## src/rtl/rp_ctrl_pkg.sv

```systemverilog
// Shared types for the reconfigurable-partition shutdown controller.
package rp_ctrl_pkg;

  localparam int unsigned STATE_W = 3;

  // Encodings are visible on the state output and must stay fixed.
  typedef enum logic [STATE_W-1:0] {
    StDecoupled = 3'd0,
    StRelease   = 3'd1,
    StActive    = 3'd2,
    StDrain     = 3'd3,
    StReq       = 3'd4
  } rp_state_e;

endpackage

```

## src/rtl/rp_txn_counter.sv

```systemverilog
// Outstanding-transaction counter: saturating up/down, never below zero.
module rp_txn_counter #(
  parameter int unsigned OUTSTANDING_W = 4
) (
  input  logic clk,
  input  logic rst,
  input  logic inc,
  input  logic dec,
  input  logic clr,
  output logic zero,
  output logic full
);

  localparam logic [OUTSTANDING_W-1:0] CntOne = {{(OUTSTANDING_W-1){1'b0}}, 1'b1};

  logic [OUTSTANDING_W-1:0] r_cnt;
  logic [OUTSTANDING_W-1:0] w_cnt_d;

  assign zero = (r_cnt == '0);
  assign full = (r_cnt == '1);

  // Next count: a simultaneous request and response cancel out; a response with nothing
  // outstanding is spurious and dropped.
  always_comb begin
    w_cnt_d = r_cnt;
    if (clr) begin
      w_cnt_d = '0;
    end else if (inc && !dec && !full) begin
      w_cnt_d = r_cnt + CntOne;
    end else if (dec && !inc && !zero) begin
      w_cnt_d = r_cnt - CntOne;
    end
  end

  // Count register.
  always_ff @(posedge clk or posedge rst) begin
    if (rst) begin
      r_cnt <= '0;
    end else begin
      r_cnt <= w_cnt_d;
    end
  end

endmodule

```

## src/rtl/rp_shutdown_ctrl.sv

```systemverilog
// Static-side shutdown/decouple sequencer for a reconfigurable partition.
// Optional feature macro: RP_SHUTDOWN_TIMEOUT_EN (forces REQ -> DECOUPLED when the
// partition never acknowledges shutdown, and flags it on timeout_err).
module rp_shutdown_ctrl
  import rp_ctrl_pkg::*;
#(
  parameter int unsigned OUTSTANDING_W   = 4,
  parameter int unsigned RST_HOLD_CYCLES = 16,
  parameter int unsigned TIMEOUT_CYCLES  = 65536
) (
  input  logic               clk,
  input  logic               rst,
  input  logic               decouple_req,
  output logic               rp_shutdown_req,
  input  logic               rp_shutdown_ack,
  input  logic               rp_active,
  output logic               rp_rst_n,
  output logic               decouple,
  output logic               hold_addr,
  input  logic               mon_awvalid,
  input  logic               mon_awready,
  input  logic               mon_bvalid,
  input  logic               mon_bready,
  input  logic               mon_arvalid,
  input  logic               mon_arready,
  input  logic               mon_rvalid,
  input  logic               mon_rready,
  input  logic               mon_rlast,
  output logic [STATE_W-1:0] state,
  output logic               timeout_err
);

  localparam int unsigned HOLD_W = $clog2(RST_HOLD_CYCLES + 1);
  localparam logic [HOLD_W-1:0] HoldMax = HOLD_W'(RST_HOLD_CYCLES);
  localparam logic [HOLD_W-1:0] HoldOne = HOLD_W'(1);

  rp_state_e         r_state;
  rp_state_e         w_state_d;
  logic [HOLD_W-1:0] r_hold;
  logic              w_hold_done;
  logic              w_wr_zero;
  logic              w_wr_full;
  logic              w_rd_zero;
  logic              w_rd_full;
  logic              w_cnt_clr;
  logic              w_aw_hs;
  logic              w_b_hs;
  logic              w_ar_hs;
  logic              w_r_last_hs;
  logic              w_timeout_fire;

  assign w_aw_hs     = mon_awvalid & mon_awready;
  assign w_b_hs      = mon_bvalid & mon_bready;
  assign w_ar_hs     = mon_arvalid & mon_arready;
  assign w_r_last_hs = mon_rvalid & mon_rready & mon_rlast;
  assign w_cnt_clr   = (r_state == StDecoupled);
  assign w_hold_done = (r_hold >= HoldMax);

  rp_txn_counter #(
    .OUTSTANDING_W (OUTSTANDING_W)
  ) u_wr_cnt (
    .clk  (clk),
    .rst  (rst),
    .inc  (w_aw_hs),
    .dec  (w_b_hs),
    .clr  (w_cnt_clr),
    .zero (w_wr_zero),
    .full (w_wr_full)
  );

  rp_txn_counter #(
    .OUTSTANDING_W (OUTSTANDING_W)
  ) u_rd_cnt (
    .clk  (clk),
    .rst  (rst),
    .inc  (w_ar_hs),
    .dec  (w_r_last_hs),
    .clr  (w_cnt_clr),
    .zero (w_rd_zero),
    .full (w_rd_full)
  );

  // Reset-hold counter: zero outside DECOUPLED so every entry starts a fresh hold period.
  always_ff @(posedge clk or posedge rst) begin
    if (rst) begin
      r_hold <= '0;
    end else if (r_state != StDecoupled) begin
      r_hold <= '0;
    end else if (!w_hold_done) begin
      r_hold <= r_hold + HoldOne;
    end
  end

`ifdef RP_SHUTDOWN_TIMEOUT_EN
  localparam int unsigned TO_W = $clog2(TIMEOUT_CYCLES);
  localparam logic [TO_W-1:0] ToLast = TO_W'(TIMEOUT_CYCLES - 1);
  localparam logic [TO_W-1:0] ToOne  = TO_W'(1);

  logic [TO_W-1:0] r_to_cnt;
  logic            r_timeout_err;

  assign w_timeout_fire = (r_state == StReq) && !rp_shutdown_ack && (r_to_cnt == ToLast);
  assign timeout_err    = r_timeout_err;

  // Cycles spent waiting for the shutdown ack.
  always_ff @(posedge clk or posedge rst) begin
    if (rst) begin
      r_to_cnt <= '0;
    end else if (r_state != StReq) begin
      r_to_cnt <= '0;
    end else if (r_to_cnt != ToLast) begin
      r_to_cnt <= r_to_cnt + ToOne;
    end
  end

  // Sticky timeout flag, cleared when a new drain begins.
  always_ff @(posedge clk or posedge rst) begin
    if (rst) begin
      r_timeout_err <= 1'b0;
    end else if (r_state == StActive && w_state_d == StDrain) begin
      r_timeout_err <= 1'b0;
    end else if (w_timeout_fire) begin
      r_timeout_err <= 1'b1;
    end
  end
`else
  logic w_unused_timeout;

  assign w_unused_timeout = |TIMEOUT_CYCLES;
  assign w_timeout_fire   = 1'b0;
  assign timeout_err      = 1'b0;
`endif

  // State register.
  always_ff @(posedge clk or posedge rst) begin
    if (rst) begin
      r_state <= StDecoupled;
    end else begin
      r_state <= w_state_d;
    end
  end

  // Next-state logic and Moore output decode.
  always_comb begin
    w_state_d       = r_state;
    decouple        = 1'b1;
    hold_addr       = 1'b1;
    rp_rst_n        = 1'b0;
    rp_shutdown_req = 1'b0;
    unique case (r_state)
      StDecoupled: begin
        if (!decouple_req && w_hold_done) begin
          w_state_d = StRelease;
        end
      end
      StRelease: begin
        rp_rst_n = 1'b1;
        if (decouple_req) begin
          w_state_d = StDecoupled;
        end else if (rp_active) begin
          w_state_d = StActive;
        end
      end
      StActive: begin
        decouple  = 1'b0;
        // Stop new addresses while a counter cannot record another transaction.
        hold_addr = w_wr_full | w_rd_full;
        rp_rst_n  = 1'b1;
        if (decouple_req) begin
          w_state_d = StDrain;
        end
      end
      StDrain: begin
        decouple = 1'b0;
        rp_rst_n = 1'b1;
        if (!decouple_req) begin
          w_state_d = StActive;
        end else if (w_wr_zero && w_rd_zero) begin
          w_state_d = StReq;
        end
      end
      StReq: begin
        decouple        = 1'b0;
        rp_rst_n        = 1'b1;
        rp_shutdown_req = 1'b1;
        // Committed: decouple_req is ignored here.
        if (rp_shutdown_ack || w_timeout_fire) begin
          w_state_d = StDecoupled;
        end
      end
      default: begin
        w_state_d = StDecoupled;
      end
    endcase
  end

  assign state = r_state;

endmodule

```

## config.mk

```make
export PLATFORM = ihp-sg13g2
export DESIGN_NAME = rp_shutdown_ctrl
export DESIGN_NICKNAME = d
export VERILOG_FILES = /design/src/rtl/rp_ctrl_pkg.sv /design/src/rtl/rp_txn_counter.sv /design/src/rtl/rp_shutdown_ctrl.sv
export SDC_FILE = /design/constraint.sdc
export NUM_CORES = 1
export LEC_CHECK = 0
export ABC_AREA = 1
export BUFFER_PORTS_ARGS = -buffer_cell sg13g2_buf_1
export CAP_MARGIN = 30
export CORE_UTILIZATION = 50
export DETAILED_ROUTE_END_ITERATION = 12
export PLACE_DENSITY_LB_ADDON = 0.1
export RECOVER_POWER = 50
export SLEW_MARGIN = 15
export SYNTH_ARGS = -nofsm -noshare
export SYNTH_HDL_FRONTEND = slang
export SYNTH_SLANG_ARGS = --single-unit
```

## constraint.sdc

```tcl
create_clock -name clk -period 1 [get_ports clk]
set_input_delay 0.15 -clock clk [delete_from_list [all_inputs] [get_ports clk]]
set_output_delay 0.15 -clock clk [all_outputs]
set_load 0.05 [all_outputs]
```

Word level (Yosys, flattened, before mapping)
Index checks and enable logic that the tools add are counted.
Cells by class
  add/subtract/negate cells: 5
  muxes and demuxes: 20
  reductions and logical operators: 28
  bitwise logic cells: 6
  order comparisons: 1
  equality and inequality tests: 12
Operator list (number)
  2-to-1 mux 4 bit: 6
  2-to-1 mux 3 bit: 7
  case mux 3 bit (5 select lines): 1
  logical AND 1 bit: 10
  2-to-1 mux 5 bit: 2
  logical NOT 1 bit: 9
  nonzero test 3 bit: 3
  adder 4 x 1 -> 4 bit (second input constant): 2
  equality test 4 bit (second input constant): 2
  logical NOT 4 bit: 2
  subtractor 4 x 1 -> 4 bit (second input constant): 2
  equality test 3 x 2 -> 1 bit (second input constant): 2
  inequality test 2 bit (second input constant): 3
  inequality test 3 bit (second input constant): 2
  adder 5 x 1 -> 5 bit (second input constant): 1
  bitwise AND 1 bit: 5
  greater-or-equal comparator 5 bit (second input constant): 1
  AND reduction 5 bit: 1
  2-to-1 mux 1 bit: 4
  OR reduction 4 bit: 1
  equality test 3 x 1 -> 1 bit (second input constant): 1
  equality test 3 bit (second input constant): 1
  logical NOT 3 bit: 1
  OR reduction 3 bit: 1
  2 further kinds: 2
Storage, ports and cells
  input bits: 14
  word-level logic and storage cells: 76
  output and inout bits: 8
  register bits after elaboration: 16

Longest topological paths before layout
Gate-level depths: netlist of the first run.
  depth in word-level cells: 7
  mapped depth: 11
  gate-level depth less buffers: 11

Cells and area by module
From an unflattened synthesis of the first run, not the netlist that was laid out.
Unflattened totals
  cell total of the unflattened synthesis: 180
  area total of the unflattened synthesis: 2175.5 um^2
By module, submodules not included
  rp_txn_counter: area each 618.7 um^2, cells an instance 54, sequential area each 196.0 um^2, times used 2
  rp_shutdown_ctrl: area each 938.0 um^2, cells an instance 72, sequential area each 391.9 um^2, times used 1

Least setup slack after synthesis of the first run
Ideal clock, no wire load.
  kind: register to output
  start point: register r_state[1] (netlist: state[1])
  end point: output rp_rst_n
  arrival: 1.415 ns
  data required time: 0.850 ns
  cell stages (with the launch flop): 4
  buffers on the path: 0
  slack: -0.565 ns
  path through: dfrbpq_1 nor3_2 a21oi_1 nand2_1
Between the ends
  longest elaborated chain between the ends: 3
  elaborated cells on any way between the ends: 6
  those cells by class: eq/ne (4); mux (1); reduce/logical (1)
Ends and longest elaborated chain
  start: declaration: RTL line rp_shutdown_ctrl.sv:37  | rp_state_e r_state;
  start signal: assignment: RTL line rp_shutdown_ctrl.sv:137  | r_state <= StDecoupled;
  start signal: assignment: RTL line rp_shutdown_ctrl.sv:139  | r_state <= w_state_d;
  equality test 3 bit (tied with other cells): RTL line rp_shutdown_ctrl.sv:150  | unique case (r_state)
  OR reduction 4 bit (no source line) (*)
  2-to-1 mux 1 bit (*): RTL line rp_shutdown_ctrl.sv:150
  end: declaration: RTL line rp_shutdown_ctrl.sv:17  | output logic rp_rst_n,
Every way passes the cells marked *; elsewhere a longest branch is shown, timed or not.

Final worst setup path of the first run
  start point: register r_state[0] (netlist: state[0])
  end point: output hold_addr
Between the ends
  longest elaborated chain between the ends: 2
Ends and longest elaborated chain
  equality test 3 x 2 -> 1 bit: RTL line rp_shutdown_ctrl.sv:150
  2-to-1 mux 1 bit: RTL line rp_shutdown_ctrl.sv:150
  end: declaration: RTL line rp_shutdown_ctrl.sv:19  | output logic hold_addr,
No other way between the ends.

==> results of run 1 <==
## worst max-delay path: cells and delay by family (launching register included)
family / cells / cell delay [ps]
buf+inv: 2 / 170
simple gates: 3 / 280
flops: 1 / 210
## kinds of logic after synthesis
group	count (synthesis)
simple gates	92
compound gates	23
buf+inv	20
flops	16
mux	1
other cells	1
## per-layer routing
layer | share of wire (%) | wire length, um | vias to the layer above
Metal1 | - | - | 629
Metal2 | 58 | 2350 | 523
Metal3 | 37 | 1510 | 44
Metal4 | 4.2 | 167 | 0
Metal5 | 0 | 0 | -
## flip-flops by register name, summed over array words and instances, names as in the netlist
register        flops
state               3
u_rd_cnt.r_cnt      4
r_hold              5
u_wr_cnt.r_cnt      4
## cells in the final DEF, fill, tap and decap left out, types with 3 or more instances in the layout
| cell | synthesis | routed |
|---|---|---|
| sg13g2_nand2b_1 | 5 | 5 |
| sg13g2_nor3_1 | 3 | 3 |
| sg13g2_o21ai_1 | 13 | 13 |
| sg13g2_inv_2 | 3 | 5 |
| sg13g2_nor2_1 | 17 | 15 |
| sg13g2_buf_1 | 1 | 51 |
| sg13g2_nand2_2 | 7 | 17 |
| sg13g2_buf_2 | 0 | 8 |
| sg13g2_dfrbpq_1 | 16 | 5 |
| sg13g2_nand2_1 | 31 | 21 |
| sg13g2_dfrbpq_2 | 0 | 11 |
| sg13g2_nor2_2 | 5 | 7 |
| sg13g2_a21oi_1 | 9 | 7 |
| sg13g2_nand3_1 | 10 | 10 |
| sg13g2_inv_1 | 16 | 13 |
## metrics by stage
stage | setup TNS [ps] | power [mW]
after CTS | -16.3 | 3.03
after global routing | -553 | 3.59
final | -2.79 | 3.36
after floorplan | -708 | 2.33
after detailed placement | -5.06 | 2.69
after global placement | 0 | 2.65
## final timing paths
path,start,to,slack [ps]
max,state[0]$_DFFE_PP0P_,hold_addr,-3
min,rst,r_hold[4]$_DFFE_PP0P_,180
max reg2reg,u_rd_cnt.r_cnt[1]$_DFFE_PP0P_,u_rd_cnt.r_cnt[3]$_DFFE_PP0P_,10
min reg2reg,r_hold[3]$_DFFE_PP0P_,r_hold[3]$_DFFE_PP0P_,300
max in group asynchronous,rst,u_wr_cnt.r_cnt[3]$_DFFE_PP0P_,500
min in group clk,decouple_req,state[2]$_DFFE_PP0P_,200
## layout make-up
| type | instances | area (sq um) |
|---|---|---|
| fill | 199 | 1210 |
| multi-input combinational | 116 | 1100 |
| sequential | 16 | 804 |
| timing repair buffer | 54 | 437 |
| inverter | 19 | 118 |
| clock buffer | 8 | 67.1 |
| tie | 1 | 7.26 |
## power by group through the flow
stage	sequential [mW]	clock, mW	combinational (mW)
floorplan	1.44	0	0.886
global placement	1.37	0	1.27
detailed placement	1.38	0	1.31
CTS	1.38	0.287	1.36
global route	1.43	0.327	1.84
finish	1.40	0.280	1.68
## what timing repair did
item	4_1_cts	5_1_grt
endpoints found under the setup margin	6	13
gates cloned	0	0
pin swaps	0	20
hold buffers	0	0
gates resized for setup	10	24
setup buffers	0	20
==> out/results.ini, run 1 <==
[outcome]
status=complete, but fails checks
violations=setup timing

[synthesis]
synth_flop_cell=sg13g2_dfrbpq_1
synth-compound-area-share_pct=10.9
synth_top_cells_by_count=sg13g2_nand2_1 (31), sg13g2_nor2_1 (17), sg13g2_dfrbpq_1 (16), sg13g2_inv_1 (16), sg13g2_o21ai_1 (13)
syn-mean-instance-area_sq_um=12.8
synth_most_common_cell=sg13g2_nand2_1
synthesis.nets=167
synth_top_area_share_pct=40.1
synthDominantAreaCellType=sg13g2_dfrbpq_1
synthTopCellsByArea=sg13g2_dfrbpq_1 (40%), sg13g2_nand2_1 (12%), sg13g2_nor2_1 (6.3%)
netlist_instances=153
synthMuxAreaShare_pct=0.929
synth_comb_area_leader=simple AND/OR/NAND/NOR gates
post_synth_xor_area_fraction_pct=0
syn-cell-area_sq_mm=0.00195
yosys_register_bits=16
synth.yosys.seq_area_share_pct=40.1
synth-simple-area-share_pct=41.8
synthDistinctLibCells=24
syn_warnings=1

[sta]
share_of_the_cycle_needed_by_the_critical_path_after_routing_pct=100
rsz0062_at_grt=true
fin_worst_hold_slack_ps=178
skew_ps=9.88
fanout_violations=0
maxSlewViolCount=0
worst_slew_pin_slew_ps=245
hold_violations=0
fmaxAchievable_mhz=997
worst_slew_margin_relative_to_its_limit_pct=90.2
setup_viol_count_final=1
timing.final.crit_period_ps=1000
setup_slack_ps=-2.79

[final_layout]
layout.cells.non_filler=214
design_area_sq_mm=0.00254
post-route-util_pct=67.8
final_layout_size_suffix_gt1_share_pct=27.6
layout_overhead_on_the_synthesized_area_pct=29.9
n_antenna_cell=0
num-nets-final=227

[cts]
worstSkewPairLatency_ps=190
tritoncts_num_sinks=16
cts_inserted_buffers=5
htree_num_levels=2
clock_path_buffers=2
ctsRootBufferMaster=sg13g2_buf_2
cts_tree=built
clkSlewWorstSetupHoldPaths_ps=60

[critical_path]
launching_element_type_of_the_critical_path=register
crit_path_cell_trace=nor2_2, nand2_2, inv_1, nand3_1, buf_8
path_class=register to output port
arrival_ps=850
worst_ep_required_time_ps=850
reg2regPathDepth=10
cpPeakStageDelay_ps=210
crit_path_max_fanout=5
worst_setup_path_end_kind=output port
timing.critical_path.slowest_stage_cell=sg13g2_dfrbpq_2

[grt]
grt_pass1_wl_um=5910
grtUsagemetal4_pct=0
grt_remaining_overflow=0
globalRouteTotalUtil_pct=5.71
grt_antenna_before_repair=0
number_of_global_route_vias_before_repair=1029
grt_use_metal3_pct=7.81
grt_most_used_layer=Metal2
grt_max_degree=9
metal2_track_demand_over_resource_pct=16.2

[route]
detailroute.via_count=1196
detail_route.first_pass.iterations=4
post_drt_wl_per_cell_um=18.8
ant_nets=0
drt_drc_violations_left=0
drt_iter0_markers=63
drt_wl_total_um=4020
detail_route.vias_per_cell=5.59

[floorplan]
die_area_sq_mm=0.00951
boundaryPins=22
fp.dieW_um=97.5
tapcell.inserted=0
placement_rows=16
initial_utilization_pct=52.2
core_region_area_sq_mm=0.00374
die_y_um=97.5

[pwr]
seqPwrFrac_pct=41.7
power.switching_mw=1.29
cellLeakagePower_nw=87.0
power.combinational.fraction_pct=49.9
power_frac_clock_pct=8.3
switching_share_pct=38.2
internal_power_mw=2.08
power.ir.vdd_worst_mv=12.5
pwr_density_cell_mw_per_mm2=1330

[placed_design]
gpl.final_weighted_congestion=0.450
placed_area_sq_mm=0.00223
place_ws_ps=-5.06
port_buffers=20
dpl.cell_count=188
hpwlAfterDp_um=2950

[run]
cap_violations=0

[worst_hold_path]
hold_path.class=primary input to async pin

No activity file was read; power rests on OpenSTA's default activity.
==> run 2: changes to the inputs <==
--- a/config.mk
+++ b/config.mk
@@ -8,7 +8,10 @@
 export ABC_AREA = 1
 export BUFFER_PORTS_ARGS = -buffer_cell sg13g2_buf_1
 export CAP_MARGIN = 30
-export CORE_UTILIZATION = 50
+export CELL_PAD_IN_SITES_DETAIL_PLACEMENT = 0
+export CELL_PAD_IN_SITES_GLOBAL_PLACEMENT = 1
+export CORE_MARGIN = 30
+export CORE_UTILIZATION = 38
 export DETAILED_ROUTE_END_ITERATION = 12
 export PLACE_DENSITY_LB_ADDON = 0.1
 export RECOVER_POWER = 50
==> run 2 against run 1 <==
Net effect:
- non-clock buffer count unchanged
- sequential share of layout area down 0.11 points
- critical path depth up 1
- global-route usage down 2.5 points
- via count down 4.2%
- the flow still finishes with violations (setup timing)
- highest routed layer unchanged
- worst hold slack better by 8.9 ps
- sequential power about the same
- power up 0.73%
- fmax up 0.20%
- setup slack better by 2.0 ps
- clock skew down 9.3 ps
- clock power up 33%
==> out/results.ini, run 2 (synthesis results as in run 1) <==
[outcome]
status=complete, but fails checks  ; unchanged
violations=setup timing  ; unchanged

[sta]
skew_ps=0.619  ; was 9.88 ps
setup_slack_ps=-0.822  ; was -2.79 ps
worst_slew_margin_relative_to_its_limit_pct=90.8  ; was 90.2%
rsz0062_at_grt=true  ; unchanged
fanout_violations=0  ; unchanged
share_of_the_cycle_needed_by_the_critical_path_after_routing_pct=100  ; about the same
setup_viol_count_final=1  ; unchanged
hold_violations=0  ; unchanged
timing.final.crit_period_ps=1000  ; about the same
maxSlewViolCount=0  ; unchanged
worst_slew_pin_slew_ps=231  ; was 245 ps
fmaxAchievable_mhz=999  ; was 997 MHz

[final_layout]
layout.cells.most_common_list=sg13g2_buf_1 (49), sg13g2_nand2_1 (24), sg13g2_nor2_1 (15)  ; was sg13g2_buf_1 (51), sg13g2_nand2_1 (21), sg13g2_nand2_2 (17)
largest_register_ff_count=5  ; unchanged
layout_overhead_on_the_synthesized_area_pct=30.4  ; was 29.9%
n_antenna_cell=0  ; unchanged
n_fill_cell=310  ; was 199
num-nets-final=227  ; unchanged
final_layout_size_suffix_gt1_share_pct=25.7  ; was 27.6%
mostFrequentLayoutCell=sg13g2_buf_1  ; unchanged
max_flop_register=r_hold  ; unchanged
layout.cells.non_filler=214  ; unchanged
post-route-util_pct=52.7  ; was 67.8%
design_area_sq_mm=0.00255  ; was 0.00254 sq mm
biggestRegsByFlops=r_hold x5, u_rd_cnt.r_cnt x4, u_wr_cnt.r_cnt x4  ; unchanged

[critical_path]
path_class=register to register  ; was register to output port
reg2regPathDepth=6  ; was 10
crit_path_max_fanout=5  ; unchanged
crit_path_cell_trace=buf_1, nor4_2, a21o_1, nand4_1, buf_2, o21ai_1  ; was nor2_2, nand2_2, inv_1, nand3_1, buf_8
worst_ep_required_time_ps=1060  ; was 850 ps
timing.reg2reg.setup_slack_ps=-0.8  ; was 10 ps
worstReg2RegEnd=state[1]$_DFFE_PP0P_  ; was u_rd_cnt.r_cnt[3]$_DFFE_PP0P_
launching_element_type_of_the_critical_path=register  ; unchanged
crit_path_launch=u_wr_cnt.r_cnt[3]$_DFFE_PP0P_  ; was state[0]$_DFFE_PP0P_
r2r-start=u_wr_cnt.r_cnt[3]$_DFFE_PP0P_  ; was u_rd_cnt.r_cnt[1]$_DFFE_PP0P_
cpPeakStageDelay_ps=190  ; was 210 ps
worst_setup_path_end_kind=register  ; was output port
timing.critical_path.slowest_stage_cell=sg13g2_dfrbpq_2  ; unchanged
arrival_ps=1060  ; was 850 ps

[floorplan]
tapcell.inserted=0  ; unchanged
placement_rows=18  ; was 16
initial_utilization_pct=40.4  ; was 52.2%
core_region_area_sq_mm=0.00483  ; was 0.00374 sq mm
die_area_sq_mm=0.0173  ; was 0.00951 sq mm
boundaryPins=22  ; unchanged
fp.dieW_um=132  ; was 97.5 um
die_y_um=132  ; was 97.5 um

[pwr]
pwr_density_cell_mw_per_mm2=1330  ; about the same
power.ir.vdd_worst_mv=13.4  ; was 12.5 mV
total_power_mw=3.39  ; was 3.36 mW
cellLeakagePower_nw=151  ; was 87.0 nW

[cts]
worstSkewPairLatency_ps=180  ; was 190 ps
htree_num_levels=2  ; unchanged
clock_path_buffers=2  ; unchanged
ctsRootBufferMaster=sg13g2_buf_4  ; was sg13g2_buf_2
clkSlewWorstSetupHoldPaths_ps=40  ; was 60 ps
tritoncts_num_sinks=16  ; unchanged
hold_buffers=0  ; unchanged
cts_inserted_buffers=5  ; unchanged
cts_tree=built  ; unchanged

[route]
detail_route.first_pass.iterations=4  ; unchanged
drt_wl_total_um=4140  ; was 4020 um
drt_drc_violations_left=0  ; unchanged
drt_iter0_markers=53  ; was 63
detailroute.via_count=1146  ; was 1196
post_drt_wl_per_cell_um=19.4  ; was 18.8 um
ant_nets=0  ; unchanged
detail_route.vias_per_cell=5.36  ; was 5.59

[run]
cap_violations=0  ; unchanged

[grt]
number_of_global_route_vias_before_repair=1155  ; was 1029
grt_remaining_overflow=0  ; unchanged
globalRouteTotalUtil_pct=3.24  ; was 5.71%
metal2_track_demand_over_resource_pct=7.12  ; was 16.2%
grt_antenna_before_repair=0  ; unchanged
grt_max_degree=9  ; unchanged
grtUsagemetal4_pct=0  ; unchanged
grt_most_used_layer=Metal2  ; unchanged
grt_pass1_wl_um=6470  ; was 5910 um
grt_use_metal3_pct=5.95  ; was 7.81%

[worst_hold_path]
hold_end=state[2]$_DFFE_PP0P_
hold_critical_path_depth=4
hold_path.class=primary input to register  ; was primary input to async pin
hold_path_startpoint=rp_shutdown_ack

[placed_design]
placed_area_sq_mm=0.00232  ; was 0.00223 sq mm
port_buffers=20  ; unchanged
dpl.cell_count=199  ; was 188
gpl.final_weighted_congestion=0.517  ; was 0.450
hpwlAfterDp_um=3190  ; was 2950 um

==> run 2: changes by cell type in the layout (fill, tap and decap cells not counted) <==
cell,before,now
sg13g2_a21oi_1,7,8
sg13g2_a21oi_2,2,1
sg13g2_buf_1,51,49
sg13g2_buf_2,8,5
sg13g2_buf_4,1,6
sg13g2_inv_1,13,14
sg13g2_inv_2,5,4
sg13g2_nand2_1,21,24
sg13g2_nand2_2,17,14
sg13g2_nor2b_1,2,3
sg13g2_nor2b_2,1,0
==> run 2: stage by stage <==
stage	setup slack, ps	hold slack (ps)	TNS (ps)
2_1_floorplan	-210	263	-708
3_3_place_gp	6.94	278	0
3_5_place_dp	-7.73	282	-7.73
4_1_cts	-2.09	198	-2.09
5_1_grt	-87.4	203	-494
6_report	-0.822	187	-0.822
==> run 2: per-layer routing <==
layer / wire [um] / vias up
Metal5: 0 / -
Metal4: 45 / 0
Metal3: 2020 / 12
Metal2: 2080 / 510
Metal1: - / 624
==> run 2: worst max path at each step <==
stage	to	slack [ps]
detailed placement	u_wr_cnt.r_cnt[3]$_DFFE_PP0P_	-8
finish	state[1]$_DFFE_PP0P_	-0.8
global placement	u_wr_cnt.r_cnt[3]$_DFFE_PP0P_	7
global route	u_wr_cnt.r_cnt[3]$_DFFE_PP0P_	-90
CTS	hold_addr	-2
floorplan	rp_rst_n	-210
==> run 2: area by class of cell <==
type	instances	area, sq um	share of cell area, %
timing repair buffer	54	441	17.3
multi-input combinational	116	1090	42.6
sequential	16	804	31.6
clock buffer	8	94.3	3.70
inverter	19	116	4.56
tie	1	7.26	0.285
==> run 2: what timing repair did <==
action                                  in CTS  in global routing
pin swaps                                    1                  9
endpoints found under the setup margin       5                 15
setup buffers                                0                  8
resized for setup                           11                 20
==> run 2: report_power, final <==
group / switching [mW] / internal, mW
Combinational: 0.947 / 0.674
Sequential: 0.148 / 1.25
Clock: 0.155 / 0.217
==> run 2: critical path, delay by kind of cell, from the launching register on <==
kind            cells  cell delay, ps
buf+inv             2             200
compound gates      2             230
simple gates        2             260
flops               1             190
==> run 3: changes to the inputs <==
--- a/config.mk
+++ b/config.mk
@@ -8,7 +8,7 @@
 export ABC_AREA = 1
 export BUFFER_PORTS_ARGS = -buffer_cell sg13g2_buf_1
 export CAP_MARGIN = 30
-export CELL_PAD_IN_SITES_DETAIL_PLACEMENT = 0
+export CELL_PAD_IN_SITES_DETAIL_PLACEMENT = 1
 export CELL_PAD_IN_SITES_GLOBAL_PLACEMENT = 1
 export CORE_MARGIN = 30
 export CORE_UTILIZATION = 38
==> run 3 against run 2 <==
Net effect:
- the run now ends clean
- clock power rose by 2%
- register-to-register slack barely moved
- flip-flop and latch count did not move
- die area did not move
- via count did not move
- power rose by 2.8%
- critical path type unchanged
==> out/results.ini, run 3 (synthesis results as in run 1) <==
[route]
wl_metal3_um=2130  ; was 2020 um
wl_metal2_um=2560  ; was 2080 um
detail_route.first_pass.iterations=4  ; unchanged
drt_wl_total_um=4730  ; was 4140 um
drt_iter0_markers=38  ; was 53
ant_nets=0  ; unchanged
wl_metal4_um=40  ; was 45 um
detail_route.vias_per_cell=5.33  ; was 5.36
drt_drc_violations_left=0  ; unchanged
post_drt_wl_per_cell_um=22.0  ; was 19.4 um
detailroute.via_count=1146  ; unchanged

[sta]
fmaxAchievable_mhz=1010  ; was 999 MHz
setup_viol_count_final=0  ; was 1
setup_slack_ps=12.6  ; was -0.822 ps
share_of_the_cycle_needed_by_the_critical_path_after_routing_pct=98.7  ; was 100%
hold_violations=0  ; unchanged
skew_ps=1.62  ; was 0.619 ps
worst_slew_pin_slew_ps=234  ; was 231 ps
timing.final.crit_period_ps=987  ; was 1000 ps
rsz0062_at_grt=true  ; unchanged
maxSlewViolCount=0  ; unchanged
fanout_violations=0  ; unchanged
worst_slew_margin_relative_to_its_limit_pct=90.7  ; was 90.8%

[critical_path]
launching_element_type_of_the_critical_path=register  ; unchanged
arrival_ps=1060  ; about the same
crit_buf_inv=0  ; was 2
crit_path_max_fanout=5  ; unchanged
worst_setup_path_end_kind=register  ; unchanged
path_class=register to register  ; unchanged
crit_path_cell_trace=nand2_2, or2_1, nand2_2, nand2_2, o21ai_1, nand2_2, nand2_1, nand2b_1, nand3_1, nand2_1  ; was buf_1, nor4_2, a21o_1, nand4_1, buf_2, o21ai_1
timing.critical_path.slowest_stage_cell=sg13g2_dfrbpq_2  ; unchanged
crit_path_frequent_cell=sg13g2_nand2_2
cpPeakStageDelay_ps=210  ; was 190 ps
worst_ep_required_time_ps=1070  ; was 1060 ps
cp_top_family=simple AND/OR/NAND/NOR gates  ; unchanged

[floorplan]
fp.dieW_um=132  ; unchanged
die_area_sq_mm=0.0173  ; unchanged
boundaryPins=22  ; unchanged
initial_utilization_pct=40.4  ; unchanged
die_y_um=132  ; unchanged
tapcell.inserted=0  ; unchanged
core_region_area_sq_mm=0.00483  ; unchanged
placement_rows=18  ; unchanged

[pwr]
power.combinational.fraction_pct=48.9  ; was 47.9%
power.ir.vdd_worst_mv=19.3  ; was 13.4 mV
pwr_density_cell_mw_per_mm2=1360  ; was 1330 mW/mm^2
internal_power_mw=2.16  ; was 2.14 mW
seqPwrFrac_pct=40.2  ; was 41.2%
power.switching_mw=1.32  ; was 1.25 mW
power_frac_clock_pct=10.9  ; was 11.0%
switching_share_pct=38.0  ; was 36.9%
cellLeakagePower_nw=129  ; was 151 nW

[final_layout]
biggestRegsByFlops=r_hold x5, u_rd_cnt.r_cnt x4, u_wr_cnt.r_cnt x4  ; unchanged
max_flop_register=r_hold  ; unchanged
n_antenna_cell=0  ; unchanged
layout.cells.most_common_list=sg13g2_buf_1 (51), sg13g2_nand2_1 (23), sg13g2_nor2_1 (16)  ; was sg13g2_buf_1 (49), sg13g2_nand2_1 (24), sg13g2_nor2_1 (15)
layout.cells.non_filler=215  ; was 214
layout_overhead_on_the_synthesized_area_pct=31.3  ; was 30.4%
design_area_sq_mm=0.00257  ; was 0.00255 sq mm
num-nets-final=228  ; was 227
mostFrequentLayoutCell=sg13g2_buf_1  ; unchanged
final_layout_size_suffix_gt1_share_pct=26.0  ; was 25.7%
largest_register_ff_count=5  ; unchanged

[grt]
grt_pass1_wl_um=7110  ; was 6470 um
number_of_global_route_vias_before_repair=1207  ; was 1155
globalRouteTotalUtil_pct=3.58  ; was 3.24%
grt_max_degree=9  ; unchanged
grt_remaining_overflow=0  ; unchanged
grt_antenna_before_repair=0  ; unchanged

[placed_design]
hpwlAfterDp_um=3820  ; was 3190 um
place_ws_ps=-39.0  ; was -7.73 ps
port_buffers=20  ; unchanged
gpl.final_weighted_congestion=0.517  ; unchanged
placed_area_sq_mm=0.00232  ; unchanged
dpl.cell_count=199  ; unchanged

[worst_hold_path]
hold_path.class=primary input to register  ; unchanged

[run]
cap_violations=0  ; unchanged

[cts]
ctsRootBufferMaster=sg13g2_buf_4  ; unchanged
hold_buffers=0  ; unchanged
tritoncts_num_sinks=16  ; unchanged
clkSlewWorstSetupHoldPaths_ps=40  ; about the same
htree_num_levels=2  ; unchanged
worstSkewPairLatency_ps=180  ; about the same
clock_path_buffers=2  ; unchanged
cts_inserted_buffers=5  ; unchanged
cts_tree=built  ; unchanged

[outcome]
status=complete, no violations  ; was complete, but fails checks

run 3: changes by cell type in the layout (fill, tap and decap cells not counted), sizes merged:
| cell | before | now |
|---|---|---|
| buf | 62 | 63 |
run 3: repair_timing:
action                     CTS  global route
pin swaps                    4            20
setup buffers                1            11
gates resized for setup     18            14
setup endpoints to repair    9            13
run 3: metrics by stage:
step | TNS (ps) | hold slack, ps | util, % | power, mW
final | 0 | 190 | 53.1 | 3.48
after global routing | -467 | 200 | 53.1 | 3.70
after CTS | -7.56 | 187 | 51.1 | 3.35
after detailed placement | -84.6 | 281 | 47.9 | 2.82
after global placement | 0 | 278 | 47.9 | 2.75
after floorplan | -708 | 263 | - | 2.33
run 3: tightest hold or removal path, stage by stage:
cell	delay, ps
sg13g2_buf_1	60
sg13g2_nor2b_2	30
sg13g2_inv_1	50
sg13g2_o21ai_1	50
run 3: worst paths after layout:
check                           cells after the start                           from                       endpoint  slack, ps
worst min register to register                      1          r_hold[3]$_DFFE_PP0P_          r_hold[3]$_DFFE_PP0P_        290
worst max register to register                     10  u_wr_cnt.r_cnt[0]$_DFFE_PP0P_  u_wr_cnt.r_cnt[3]$_DFFE_PP0P_         10
min in group asynchronous                           2                            rst  u_rd_cnt.r_cnt[0]$_DFFE_PP0P_        320
worst max-delay path                               10  u_wr_cnt.r_cnt[0]$_DFFE_PP0P_  u_wr_cnt.r_cnt[3]$_DFFE_PP0P_         10
max in group asynchronous                           3                            rst           state[2]$_DFFE_PP0P_        400
worst min-delay path                                4                rp_shutdown_ack           state[2]$_DFFE_PP0P_        190
run 3: area by class of cell:
class | instances | area [sq um]
Multi-Input combinational cell | 116 | 1090
Sequential cell | 16 | 804
Timing Repair Buffer | 55 | 452
Clock buffer | 8 | 94.3
Inverter | 19 | 120
Tie cell | 1 | 7.26
Fill cell | 380 | 2270
run 3: power groups by stage:
stage	sequential [mW]	clock, mW	combinational, mW
2_1_floorplan	1.44	0	0.886
3_3_place_gp	1.36	0	1.39
3_5_place_dp	1.38	0	1.44
4_1_cts	1.40	0.390	1.56
5_1_grt	1.42	0.415	1.86
6_report	1.40	0.380	1.70
run 3: layer usage:
metal,global-route usage (%),vias up,part of all wire [%]
Metal1,-,630,-
Metal2,8.50,508,54
Metal3,6.09,8,45
Metal4,0,0,0.85
Metal5,0,-,0
